`config.mk`:
```
export PLATFORM = ihp-sg13g2
export DESIGN_NAME = rob_commit_unit
export DESIGN_NICKNAME = d
export VERILOG_FILES = /design/src/rtl/rob_commit_unit_pkg.sv /design/src/rtl/rob_commit_unit_retire_counter.sv /design/src/rtl/rob_commit_unit.sv
export SDC_FILE = /design/constraint.sdc
export NUM_CORES = 1
export LEC_CHECK = 0
export BUFFER_PORTS_ARGS = -buffer_cell sg13g2_buf_2
export CELL_PAD_IN_SITES_DETAIL_PLACEMENT = 2
export CELL_PAD_IN_SITES_GLOBAL_PLACEMENT = 2
export CORE_AREA = 25 25 156 133
export CTS_BUF_LIST = sg13g2_buf_8
export CTS_CLUSTER_SIZE = 6
export DETAILED_ROUTE_END_ITERATION = 16
export DIE_AREA = 0 0 181 158
export HOLD_SLACK_MARGIN = 0.02
export MAX_ROUTING_LAYER = Metal4
export PLACE_DENSITY = 0.75
export SETUP_SLACK_MARGIN = 0.2
export SYNTH_ARGS = -nofsm -noshare
export SYNTH_HDL_FRONTEND = slang
export SYNTH_HIERARCHICAL = 1
export SYNTH_SLANG_ARGS = --single-unit
```
`constraint.sdc`:
```
create_clock -name clk -period 2.2 [get_ports clk]
set_input_delay 0.55 -clock clk [delete_from_list [all_inputs] [get_ports clk]]
set_output_delay 0.55 -clock clk [all_outputs]
set_load 0.05 [all_outputs]
```
`src/rtl/rob_commit_unit_pkg.sv`:
```
// Shared encodings for the ROB, dispatch and in-order commit logic.
// Instruction type codes, the "finished" state value and the commit FSM state type.
package rob_commit_unit_pkg;

  localparam logic [1:0] INS_TYPE_ALU    = 2'b00;
  localparam logic [1:0] INS_TYPE_STORE  = 2'b01;
  localparam logic [1:0] INS_TYPE_BRANCH = 2'b10;
  localparam logic [1:0] INS_TYPE_HALT   = 2'b11;

  localparam logic INS_STATE_FINISHED = 1'b1;

  typedef enum logic [1:0] {
    CS_RUN        = 2'd0,
    CS_STORE_WAIT = 2'd1,
    CS_HALTED     = 2'd2
  } commit_state_e;

endpackage

```
`src/rtl/rob_commit_unit_retire_counter.sv`:
```
// Wrapping up-counter of retired instructions, used for performance reporting.
module retire_counter #(
  parameter int COUNT_WIDTH = 32
) (
  input  logic                   clk,
  input  logic                   reset,
  input  logic                   i_inc,
  output logic [COUNT_WIDTH-1:0] o_count
);

  logic [COUNT_WIDTH-1:0] r_count;

  always_ff @(posedge clk) begin
    if (reset) begin
      r_count <= '0;
    end else if (i_inc) begin
      r_count <= r_count + 1'b1;
    end
  end

  assign o_count = r_count;

endmodule

```
`src/rtl/rob_commit_unit.sv`:
```
// In-order retirement controller sitting on the ROB head: retires finished entries,
// drives the register-file commit port, handshakes stores with memory and freezes on HALT.
module rob_commit_unit
  import rob_commit_unit_pkg::*;
#(
  parameter int ROB_ADDR_SIZE  = 5,
  parameter int DEST_ADDR_SIZE = 4,
  parameter int INS_TYPE_SIZE  = 2,
  parameter int INS_STATE_SIZE = 1,
  parameter logic [INS_STATE_SIZE-1:0] FINISHED_STATE = INS_STATE_SIZE'(INS_STATE_FINISHED),
  parameter int COUNT_WIDTH    = 32
) (
  input  logic                      clk,
  input  logic                      reset,
  input  logic [ROB_ADDR_SIZE-1:0]  i_rob_head_id,
  input  logic [ROB_ADDR_SIZE-1:0]  i_rob_tail_id,
  input  logic                      i_rob_is_full,
  input  logic [INS_STATE_SIZE-1:0] i_rob_head_state,
  input  logic [DEST_ADDR_SIZE-1:0] i_rob_head_dest,
  input  logic [INS_TYPE_SIZE-1:0]  i_rob_head_type,
  input  logic                      i_commit_en,
  input  logic                      i_st_ack,
  output logic                      o_commit_head,
  output logic                      o_rf_commit_valid,
  output logic [DEST_ADDR_SIZE-1:0] o_rf_commit_addr,
  output logic [ROB_ADDR_SIZE-1:0]  o_rf_commit_rob_id,
  output logic                      o_st_req,
  output logic [ROB_ADDR_SIZE-1:0]  o_st_rob_id,
  output logic                      o_halted,
  output logic [COUNT_WIDTH-1:0]    o_retired_count
);

  commit_state_e r_state;
  commit_state_e w_next_state;

  logic [ROB_ADDR_SIZE-1:0]  r_st_rob_id;
  logic                      w_rob_empty;
  logic                      w_head_ready;
  logic                      w_latch_store;
  logic                      w_commit_head;
  logic                      w_rf_valid;
  logic [DEST_ADDR_SIZE-1:0] w_rf_addr;
  logic [ROB_ADDR_SIZE-1:0]  w_rf_rob_id;
  logic                      w_st_req;
  logic [ROB_ADDR_SIZE-1:0]  w_st_rob_id;
  logic                      w_halted;

  // A full ROB also has head == tail, so the full flag disambiguates it from empty.
  assign w_rob_empty  = (i_rob_head_id == i_rob_tail_id) && !i_rob_is_full;
  assign w_head_ready = !w_rob_empty && (i_rob_head_state == FINISHED_STATE) && i_commit_en;

  always_ff @(posedge clk) begin
    if (reset) begin
      r_state     <= CS_RUN;
      r_st_rob_id <= '0;
    end else begin
      r_state <= w_next_state;
      if (w_latch_store) begin
        r_st_rob_id <= i_rob_head_id;
      end
    end
  end

  always_comb begin
    w_next_state  = r_state;
    w_latch_store = 1'b0;
    w_commit_head = 1'b0;
    w_rf_valid    = 1'b0;
    w_rf_addr     = '0;
    w_rf_rob_id   = '0;
    w_st_req      = 1'b0;
    w_st_rob_id   = r_st_rob_id;
    w_halted      = 1'b0;
    case (r_state)
      CS_RUN: begin
        if (w_head_ready) begin
          if (i_rob_head_type == INS_TYPE_SIZE'(INS_TYPE_ALU)) begin
            w_commit_head = 1'b1;
            w_rf_valid    = 1'b1;
            w_rf_addr     = i_rob_head_dest;
            w_rf_rob_id   = i_rob_head_id;
          end else if (i_rob_head_type == INS_TYPE_SIZE'(INS_TYPE_BRANCH)) begin
            w_commit_head = 1'b1;
          end else if (i_rob_head_type == INS_TYPE_SIZE'(INS_TYPE_STORE)) begin
            w_latch_store = 1'b1;
            w_next_state  = CS_STORE_WAIT;
          end else begin
            w_commit_head = 1'b1;
            w_next_state  = CS_HALTED;
          end
        end
      end
      // The memory write has already happened on ack, so downstream stalls cannot block it.
      CS_STORE_WAIT: begin
        w_st_req = 1'b1;
        if (i_st_ack) begin
          w_commit_head = 1'b1;
          w_next_state  = CS_RUN;
        end
      end
      CS_HALTED: begin
        w_halted = 1'b1;
      end
      default: begin
        w_next_state = CS_RUN;
      end
    endcase
    if (reset) begin
      w_next_state  = CS_RUN;
      w_latch_store = 1'b0;
      w_commit_head = 1'b0;
      w_rf_valid    = 1'b0;
      w_rf_addr     = '0;
      w_rf_rob_id   = '0;
      w_st_req      = 1'b0;
      w_st_rob_id   = '0;
      w_halted      = 1'b0;
    end
  end

  assign o_commit_head      = w_commit_head;
  assign o_rf_commit_valid  = w_rf_valid;
  assign o_rf_commit_addr   = w_rf_addr;
  assign o_rf_commit_rob_id = w_rf_rob_id;
  assign o_st_req           = w_st_req;
  assign o_st_rob_id        = w_st_rob_id;
  assign o_halted           = w_halted;

  retire_counter #(
    .COUNT_WIDTH(COUNT_WIDTH)
  ) u_retire_counter (
    .clk    (clk),
    .reset  (reset),
    .i_inc  (w_commit_head),
    .o_count(o_retired_count)
  );

endmodule

```
`ihp-sg13g2_excerpts/config.mk`:
```
# From ihp-sg13g2/config.mk (excerpt)
# The design's config.mk overrides what is set with ?=.
export DONT_USE_CELLS += \
sg13g2_lgcp_1 \
sg13g2_sighold \
sg13g2_slgcp_1 \
sg13g2_dfrbp_2
export IO_PLACER_V ?= Metal2
export IO_PLACER_H ?= Metal3
export CORE_MARGIN ?= 17.5
export PLACE_DENSITY ?= 0.65
export MIN_ROUTING_LAYER    ?= Metal2
export MAX_ROUTING_LAYER    ?= Metal5
```
`ihp-sg13g2_excerpts/tech.lef`:
```
# From ihp-sg13g2/lef/sg13g2_tech.lef (excerpt)
LAYER Metal2
  TYPE ROUTING ;
  DIRECTION VERTICAL ;
  PITCH 0.48 ;
  WIDTH 0.20 ;
END Metal2
LAYER Metal3
  TYPE ROUTING ;
  DIRECTION HORIZONTAL ;
  PITCH 0.42 ;
  WIDTH 0.20 ;
END Metal3
LAYER Metal4
  TYPE ROUTING ;
  DIRECTION VERTICAL ;
  PITCH 0.48 ;
  WIDTH 0.20 ;
END Metal4
LAYER Metal5
  TYPE ROUTING ;
  DIRECTION HORIZONTAL ;
  PITCH 0.42 ;
  WIDTH 0.20 ;
END Metal5
# From ihp-sg13g2/lef/sg13g2_stdcell.lef (excerpt)
SITE CoreSite
  CLASS CORE ;
  SIZE 0.48 BY 3.78 ;
END CoreSite
```
`ihp-sg13g2_excerpts/setRC.tcl`:
```
# From ihp-sg13g2/setRC.tcl (excerpt)
# Resistance in kohm and capacitance in pF, per um of wire. Final timing uses extracted values instead.
set_layer_rc -layer Metal2 -resistance 2.53519E-03 -capacitance 1.69121E-04
set_layer_rc -layer Metal3 -resistance 1.54329E-03 -capacitance 1.82832E-04
set_layer_rc -layer Metal4 -resistance 6.31424E-04 -capacitance 1.66454E-04
set_layer_rc -layer Metal5 -resistance 6.84051E-04 -capacitance 8.57431E-05
set_wire_rc -signal -resistance 2.07259E-03 -capacitance 1.73072E-04
set_wire_rc -clock -resistance 2.48603E-03 -capacitance 1.44812E-04
```
`ihp-sg13g2_excerpts/cells.lib`:
```
/* An excerpt, not the whole library; the values are those that the flow read. It holds, for a
   selection of cell families, the type with the most total area after synthesis of run 1. It also
   covers part of the worst setup path after layout of run 1. Some of that path's arcs have their
   delay table, with only the index points near the path's slews and loads. Where several tables fit
   an arc's edges, the slowest sets its delay; tables that set no delay on this path are left out.
   Further tables are examples, with their first few index points only. Everything else is left out.
   */
/* ihp-sg13g2/lib/sg13g2_stdcell_typ_1p20V_25C.lib */
library (sg13g2_stdcell_typ_1p20V_25C) {
  delay_model : table_lookup;
  capacitive_load_unit (1,pf);
  leakage_power_unit : "1pW";
  time_unit : "1ns";
  voltage_unit : "1V";
  nom_temperature : 25;
  nom_voltage : 1.2;
  operating_conditions (sg13g2_stdcell_typ_1p20V_25C) {
    process : 1;
    temperature : 25;
    voltage : 1.2;
  }
  power_lut_template (POWER_7x7ds1) {
    variable_1 : input_transition_time;
    variable_2 : total_output_net_capacitance;
  }
  lu_table_template (TIMING_DELAY_7x7ds1) {
    variable_1 : input_net_transition;
    variable_2 : total_output_net_capacitance;
  }
  power_lut_template (passive_POWER_7x1ds1) {
    variable_1 : input_transition_time;
  }
  cell (sg13g2_buf_2) {
    area : 9.072;
    pin (X) {
      direction : "output";
      function : "A";
      timing () {
        related_pin : "A";
        timing_sense : positive_unate;
        timing_type : combinational;
        cell_fall (TIMING_DELAY_7x7ds1) {
          index_1 ("0.0186, 0.0966, 0.174");
          index_2 ("0.001, 0.0468, 0.078");
          values ( \
            "0.0610477, 0.122568, 0.157706", \
            "0.0973287, 0.160149, 0.195372", \
            "0.121182, 0.185907, 0.221283" \
          );
        }
      }
    }
    pin (A) {
      direction : "input";
      capacitance : 0.00261926;
    }
  }
  cell (sg13g2_buf_8) {
    area : 23.5872;
    pin (X) {
      direction : "output";
      function : "A";
      timing () {
        related_pin : "A";
        timing_sense : positive_unate;
        timing_type : combinational;
        cell_fall (TIMING_DELAY_7x7ds1) {
          index_1 ("0.0186, 0.0966, 0.174");
          index_2 ("0.001, 0.1872");
          values ( \
            "0.0630408, 0.128584", \
            "0.100198, 0.166951", \
            "0.124937, 0.193854" \
          );
        }
      }
    }
    pin (A) {
      direction : "input";
      capacitance : 0.00856578;
    }
  }
  cell (sg13g2_dfrbpq_1) {
    area : 48.9888;
    cell_leakage_power : 510.516;
    pin (Q) {
      direction : "output";
      function : "IQ";
    }
    pin (CLK) {
      direction : "input";
      capacitance : 0.00276968;
      internal_power () {
        rise_power (passive_POWER_7x1ds1) {
          index_1 ("0.0186, 0.0966, 0.174");
          values ( \
            "0.0110468, 0.0106605, 0.0106869" \
          );
        }
      }
    }
    pin (D) {
      direction : "input";
      capacitance : 0.00141962;
    }
    pin (RESET_B) {
      direction : "input";
      capacitance : 0.00508666;
    }
    ff (IQ,IQN) {
      clear : "RESET_B'";
      clocked_on : "CLK";
      next_state : "D";
    }
  }
  cell (sg13g2_mux2_1) {
    area : 18.144;
    cell_leakage_power : 246.339;
    pin (X) {
      direction : "output";
      function : "(!S*A0)+(S*A1)";
      internal_power () {
        related_pin : "S";
        rise_power (POWER_7x7ds1) {
          index_1 ("0.0186, 0.0966");
          index_2 ("0.001, 0.0234, 0.039");
          values ( \
            "0.00907677, 0.00945737, 0.00948487", \
            "0.00898543, 0.00934673, 0.00940513" \
          );
        }
      }
    }
    pin (A0) {
      direction : "input";
      capacitance : 0.00278055;
    }
    pin (A1) {
      direction : "input";
      capacitance : 0.00288461;
    }
    pin (S) {
      direction : "input";
      capacitance : 0.00505031;
    }
  }
  cell (sg13g2_nor2_1) {
    area : 7.2576;
    cell_leakage_power : 82.9235;
    pin (Y) {
      direction : "output";
      function : "!(A+B)";
    }
    pin (A) {
      direction : "input";
      capacitance : 0.00304068;
    }
    pin (B) {
      direction : "input";
      capacitance : 0.00291906;
    }
  }
  cell (sg13g2_o21ai_1) {
    area : 9.072;
    pin (Y) {
      direction : "output";
      function : "!((A1+A2)*B1)";
      timing () {
        related_pin : "A2";
        timing_sense : negative_unate;
        timing_type : combinational;
        cell_rise (TIMING_DELAY_7x7ds1) {
          index_1 ("0.0186, 0.0966, 0.174");
          index_2 ("0.001, 0.0234");
          values ( \
            "0.0584838, 0.216364", \
            "0.0878974, 0.251992", \
            "0.108542, 0.286795" \
          );
        }
        cell_fall (TIMING_DELAY_7x7ds1) {
          index_1 ("0.0186, 0.0966, 0.174");
          index_2 ("0.001, 0.0234");
          values ( \
            "0.0393224, 0.133673", \
            "0.0625656, 0.168741", \
            "0.0752713, 0.197652" \
          );
        }
      }
    }
    pin (A1) {
      direction : "input";
      capacitance : 0.00337155;
    }
    pin (A2) {
      direction : "input";
      capacitance : 0.0033406;
    }
    pin (B1) {
      direction : "input";
      capacitance : 0.00320963;
    }
  }
  cell (sg13g2_or4_1) {
    area : 14.5152;
    pin (X) {
      direction : "output";
      function : "(A+B+C+D)";
      timing () {
        related_pin : "B";
        timing_sense : positive_unate;
        timing_type : combinational;
        cell_fall (TIMING_DELAY_7x7ds1) {
          index_1 ("0.0186, 0.0966");
          index_2 ("0.001, 0.0234, 0.039");
          values ( \
            "0.181325, 0.268258, 0.309495", \
            "0.207851, 0.294941, 0.336359" \
          );
        }
      }
    }
    pin (A) {
      direction : "input";
      capacitance : 0.00258785;
    }
    pin (B) {
      direction : "input";
      capacitance : 0.00249715;
    }
    pin (C) {
      direction : "input";
      capacitance : 0.00246439;
    }
    pin (D) {
      direction : "input";
      capacitance : 0.00238229;
    }
  }
  cell (sg13g2_xnor2_1) {
    area : 14.5152;
    cell_leakage_power : 194.767;
    pin (Y) {
      direction : "output";
      function : "!(A^B)";
    }
    pin (A) {
      direction : "input";
      capacitance : 0.00562179;
    }
    pin (B) {
      direction : "input";
      capacitance : 0.00508831;
    }
  }
  cell (sg13g2_xor2_1) {
    area : 14.5152;
    pin (X) {
      direction : "output";
      function : "(A^B)";
      timing () {
        related_pin : "A";
        timing_sense : positive_unate;
        timing_type : combinational;
        when : "!B";
        cell_fall (TIMING_DELAY_7x7ds1) {
          index_1 ("0.0186, 0.0966, 0.174");
          index_2 ("0.001, 0.0234");
          values ( \
            "0.0876569, 0.14919", \
            "0.116582, 0.179129", \
            "0.136023, 0.200303" \
          );
        }
      }
    }
    pin (A) {
      direction : "input";
      capacitance : 0.00574527;
    }
    pin (B) {
      direction : "input";
      capacitance : 0.00513561;
    }
  }
}
```
==> Use of the excerpt's cells after synthesis of run 1 <==
{ "synth_cells_by_type": {"columns": ["lib_cell", "n", "area_um2"], "rows": [
  ["dfrbpq_1", 39, 1910.6],
  ["mux2_1", 16, 290.3],
  ["nor2_1", 31, 225.0],
  ["xnor2_1", 9, 130.6],
  ["xor2_1", 9, 130.6],
  ["o21ai_1", 13, 117.9],
  ["or4_1", 3, 43.5],
  ["buf_8", 1, 23.6],
  ["buf_2", 2, 18.1],
  ["other types (20)", 119, 1121.3],
  ["total", 242, 4011.6]
]} }

==> Slew, load and delay along the final worst setup path of run 1 <==
Loads are pin plus wire capacitance. Wire resistance can move a delay away from a plain table lookup.
{ "layout_path_start": {"kind": "input port to output port", "port_arrival_ns": 0.5500} }
{ "layout_arcs": {"columns": ["lib_cell", "arc", "edge_in_out", "input_wire_delay_ns", "input_transition_ns", "output_load_pF", "arc_delay_ns"], "rows": [
  ["buf_8", "A -> X", "fall -> fall", 0.0001, 0.0002, 0.0156, 0.0594],
  ["xor2_1", "A -> X", "fall -> fall", 0.0001, 0.0207, 0.0100, 0.1130],
  ["or4_1", "B -> X", "fall -> fall", 0.0001, 0.0754, 0.0123, 0.2445],
  ["o21ai_1", "A2 -> Y", "fall -> rise", 0.0002, 0.0710, 0.0088, 0.1344],
  ["o21ai_1", "A2 -> Y", "rise -> fall", 0.0001, 0.1225, 0.0075, 0.0994],
  ["buf_2", "A -> X", "fall -> fall", 0.0001, 0.0641, 0.0223, 0.1110],
  ["buf_8", "A -> X", "fall -> fall", 0.0003, 0.0467, 0.0541, 0.0946]
]} }
{ "layout_path_end": {"arrival_ns": 1.4085, "t_required_ns": 1.6500, "slack_ns": 0.2415} }

==> results of run 1 <==
## timing repair
item	4_1_cts	5_1_grt
pin swaps	4	7
gates resized for setup	10	17
setup buffers	3	5
setup endpoints to repair	8	23
## worst register-to-register path, delay by kind of cell (launching register included)
family,cells,stage delay [ns]
buffers and inverters,1,0.13
and+or+nand+nor,5,0.94
DFF,1,0.20
AOI/OAI and AO/OA,3,0.30
## layout by cell type (no fill, tap or decap), drive strengths merged
| cell | instances |
|---|---|
| a21oi | 9 |
| and2 | 11 |
| and3 | 5 |
| and4 | 6 |
| buf | 103 |
| dfrbpq | 39 |
| inv | 14 |
| mux2 | 16 |
| nand2 | 13 |
| nand3 | 8 |
| nand3b | 4 |
| nand4 | 9 |
| nor2 | 31 |
| nor2b | 13 |
| nor3 | 9 |
| nor4 | 6 |
| o21ai | 13 |
| or2 | 1 |
| or3 | 4 |
| or4 | 3 |
| tiehi | 39 |
| xnor2 | 9 |
| xor2 | 9 |
## through the flow
step | total power, mW | std cells | setup WS [ns] | hold slack, ns
4_1_cts | 1.56 | 369 | 0.200 | 0.349
2_1_floorplan | 1.02 | 279 | -0.259 | 0.292
5_1_grt | 1.60 | 374 | 0.199 | 0.364
6_report | 1.55 | 374 | 0.242 | 0.342
3_5_place_dp | 1.05 | 356 | 0.0200 | 0.340
3_3_place_gp | 1.04 | 356 | 0.0739 | 0.331
## flip-flops by register name, indices dropped and copies added (netlist names)
name	flops
r_state	2
r_st_rob_id	5
u_retire_counter/o_count	32
## layer usage
metal,track usage,vias up
Metal1,-,1090
Metal2,0.124,844
Metal3,0.0804,6
Metal4,0,0
Metal5,-,-
## worst min path at each step
stage,endpoint,from,slack [ns],depth (start not counted)
finish,r_state[1],r_state[1],0.34,2
global route,r_state[1],r_state[1],0.36,2
CTS,r_state[1],r_state[1],0.35,2
detailed placement,r_state[1],r_state[1],0.34,2
global placement,u_retire_counter/o_count[17],u_retire_counter/o_count[17],0.33,2
floorplan,r_state[1],r_state[1],0.29,2
## kinds of logic after synthesis
logic type	after synthesis	share of synthesized area
xor+xnor	18	0.0651
simple gates	123	0.291
buf+inv	22	0.0407
flops	39	0.476
other cells	2	0.00362
compound gates	22	0.0511
mux	16	0.0724
## cell type report
type	instances	area, µm²	share of cell area
multi-input cells	179	2020	0.370
flip-flops and latches	39	1910	0.349
repair buffers	94	963	0.176
tie cells	39	283	0.0518
clock buffers	9	212	0.0388
inverters	13	70.8	0.0129
clock inverters	1	5.44	0.000995
## where the power goes
part	switching, mW	internal (mW)
Clock	0.197	0.301
Combinational	0.0478	0.0312
Sequential	0.00218	0.966
==> impl_metrics.ini, run 1 <==
[synthesis]
yosysWarnings = 4
synthDominantCellAreaShare = 0.476
ys_types = 29
synth-main-ff-cell = dfrbpq_1
synth_area_leader_cell = dfrbpq_1
netlist_area_um2 = 4010
seq_area_frac_synth = 0.476
avgSynthCellArea_um2 = 16.6
yosys-top-cells-count = dfrbpq_1, nor2_1, mux2_1
synth_seq_cells = 39
synth_most_common_cell = dfrbpq_1
synth_cells = 242
ys_top_cells_by_area = dfrbpq_1, mux2_1, nor2_1

[route]
remaining_drc_errors = 0
route.vias.total = 1940
wl_metal2_mm = 5.77
post_drt_wl_per_cell_um = 27.8
ant_nets = 0
wl_metal4_um = 16
wirelength_mm = 10.4
drtIter0Drc = 76
top_layer = Metal4
drtPass1Iterations = 4
routed_via_density = 5.19
metal3WireLength_mm = 4.60

[worst_setup_path]
ff2ff_setup_slack_ns = 0.49
cp_slowest_stage_delay_ns = 0.24
cp-end-kind = output port
worstSetupEndpoint = o_commit_head
path_buf_inv = 3
rr_startpoint = r_state[1]
worstSetupPathType = in -> out
cp_num_cells = 7
cp_top_family = buffers and inverters
worstPathMaxFanout = 4
cp-start-kind = input pin
required_ns = 1.65
cp_slowest_cell = or4_1
rr_endpoint = u_retire_counter/o_count[15]
path_cells = buf_8 > xor2_1 > or4_1 > o21ai_1 > o21ai_1 > buf_2 > buf_8
rr_worst_depth = 9
arrival_ns = 1.41
startpoint = i_rob_head_id[3]

[global_route]
antenna_found_initial = 0
first_global_vias = 2201
grt_pass1_wl_mm = 15.8
grtUsageTotal = 0.0695
grt_max_degree = 9
overflow = 0

[final_layout]
drive_gt1_frac = 0.278
syn_to_final_growth_pct = 36.3
nets = 397
n_fill_cell = 950
finalInstanceArea_um2 = 5470
fin_util = 0.396
insertedDiodeCount = 0

[sta]
slew_headroom = 0.802
fanout_violations = 0
setup_viol = 0
fin_skew_ns = 0.00365
period_needed_ns = 1.96
max_freq_ghz = 0.511
finalMaxSlewViolations = 0
rsz0062_at_grt = false
tightest_slew_ns = 0.497
final.setup.tns_ns = 0
finalCritPeriodShare = 0.890
finalHoldViolations = 0

[clock_tree]
htree_levels = 3
root_buffer = buf_8
cts_buffers = 9
cts_tree = done
cts_sinks = 39
holdBufCountCts = 0
clock_latency_ns = 0.17
clk_pin_slew_ns = 0.03
clk_path_buf_depth = 2

[floorplan]
ioPinCount = 72
die-area_um2 = 28600
initial_core_util = 0.290
die_w_um = 181
fp.dieH_um = 158
num_rows = 28
tap-cell-count = 0
coreArea_um2 = 13800

[placement]
io_buffers = 71
place_area_um2 = 5010
dp_hpwl_mm = 8.35
routabilityCongestion = 0.666

[status]
status = completed

[pwr]
ir_worst_vdd_v = 0.00218
p_leak_nw = 539
pwr_density_cell_nw_per_um2 = 283

[min_path]
hold_class = reg -> reg

[job]
drv_cap = 0
Note: power is estimated with default switching activity, not from simulation.
==> run 2: changes to the inputs <==
==> constraint.sdc (replaced) <==
create_clock -name clk -period 2.3 [get_ports clk]
set_input_delay 0.575 -clock clk [delete_from_list [all_inputs] [get_ports clk]]
set_output_delay 0.575 -clock clk [all_outputs]
set_load 0.02 [all_outputs]
==> impl_metrics.ini, run 2 (synthesis results as in run 1) <==
[min_path]
hold_class = reg -> reg
min_from = r_state[1]

[sta]
rsz0062_at_grt = true
slew_headroom = 0.821
finalHoldViolations = 0
setup_viol = 0
fin_skew_ns = 0.00146
finalCritPeriodShare = 0.895
final.setup.tns_ns = 0
fanout_violations = 0
tightest_slew_ns = 0.448
max_freq_ghz = 0.486
finalMaxSlewViolations = 0
period_needed_ns = 2.06

[route]
wirelength_mm = 9.77
post_drt_wl_per_cell_um = 26.3
drtPass1Iterations = 4
route.vias.total = 1943
remaining_drc_errors = 0
ant_nets = 0
drtIter0Drc = 123
routed_via_density = 5.24

[clock_tree]
clock_latency_ns = 0.17
cts_sinks = 39
clk_path_buf_depth = 2
cts_buffers = 9
root_buffer = buf_8
clk_pin_slew_ns = 0.03
cts_tree = done
htree_levels = 3
holdBufCountCts = 0

[floorplan]
die_w_um = 181
die-area_um2 = 28600
coreArea_um2 = 13800
num_rows = 28
fp.dieH_um = 158
ioPinCount = 72
initial_core_util = 0.290
tap-cell-count = 0

[final_layout]
layout.area.seq_um2 = 1910
largest_register_ffs = 32
n_fill_cell = 967
finalNonFillerCells = 371
insertedDiodeCount = 0
drive_gt1_frac = 0.248
layout_common_cells = buf_2, dfrbpq_1, tiehi
syn_to_final_growth_pct = 30.5
nets = 394
finalInstanceArea_um2 = 5240
final_common_cell = buf_2
multiInputGateArea_um2 = 1950

[global_route]
grtUsageTotal = 0.0648
grt_pass1_wl_mm = 14.7
grt_max_degree = 9
first_global_vias = 2158
overflow = 0
antenna_found_initial = 0

[pwr]
pwr_density_cell_nw_per_um2 = 280
p_leak_nw = 548
ir_worst_vdd_v = 0.00237

[status]
status = completed

[placement]
routabilityCongestion = 0.612
dp.cells = 356
dp_hpwl_mm = 7.93
io_buffers = 71
place_area_um2 = 4950

[worst_setup_path]
arrival_ns = 1.48
required_ns = 1.73
startpoint = i_rob_head_id[3]
cp-start-kind = input pin
worstPathMaxFanout = 5
worstSetupPathType = in -> out
rr_startpoint = r_state[1]
cp-end-kind = output port

[job]
drv_cap = 0
-- run 2: cell types whose count changed in the layout (fill, tap and decap cells not counted) --
cell	change
and2_1	+2
buf_1	-1
nor3_1	+6
nor4_2	-2
and2_2	-2
nor3_2	-6
buf_4	-4
buf_8	-8
nor4_1	+2
buf_2	+10
-- run 2: worst paths after layout --
path	endpoint	slack [ns]	depth (start not counted)
max	o_commit_head	0.24	7
min	r_state[1]	0.34	2
max reg2reg	u_retire_counter/o_count[29]	0.60	9
min reg2reg	r_state[1]	0.34	2
-- run 2: cell type report --
cell class	instances	share of cell area
clock inverters	1	0.00104
multi-input cells	179	0.373
flip-flops and latches	39	0.365
inverters	13	0.0135
repair buffers	91	0.153
clock buffers	9	0.0405
tie cells	39	0.0541
-- run 2: report_power, final --
group | switching [mW] | internal [mW] | total [mW]
Combinational | 0.0376 | 0.0249 | 0.0626
Sequential | 0.00220 | 0.924 | 0.926
Clock | 0.187 | 0.288 | 0.476
Total | 0.227 | 1.24 | 1.46
-- run 2: metrics by stage --
stage / setup WS [ns] / hold slack, ns / util / total power, mW
2_1_floorplan: 0.0754 / 0.282 / - / 0.967
3_3_place_gp: 0.164 / 0.336 / 0.358 / 0.994
3_5_place_dp: 0.100 / 0.339 / 0.358 / 0.996
4_1_cts: 0.224 / 0.347 / 0.374 / 1.48
5_1_grt: 0.156 / 0.374 / 0.379 / 1.52
6_report: 0.241 / 0.340 / 0.379 / 1.46
-- run 2: routing by layer --
| layer | up-vias | GRT usage | wire [µm] |
|---|---|---|---|
| Metal3 | 5 | 0.0725 | 4080 |
| Metal1 | 1082 | - | - |
| Metal5 | - | - | 0 |
| Metal4 | 0 | 0 | 7 |
| Metal2 | 856 | 0.119 | 5680 |
-- run 2: critical path, stage by stage --
cell,delay (ns)
buf_2,0.07
xor2_1,0.11
or4_1,0.22
o21ai_1,0.15
o21ai_1,0.12
buf_2,0.12
buf_2,0.11
-- run 2: what timing repair did --
item,4_1_cts,5_1_grt
endpoints found under the hold margin,0,0
setup endpoints to repair,0,15
resized for setup,0,5
setup buffers,0,5
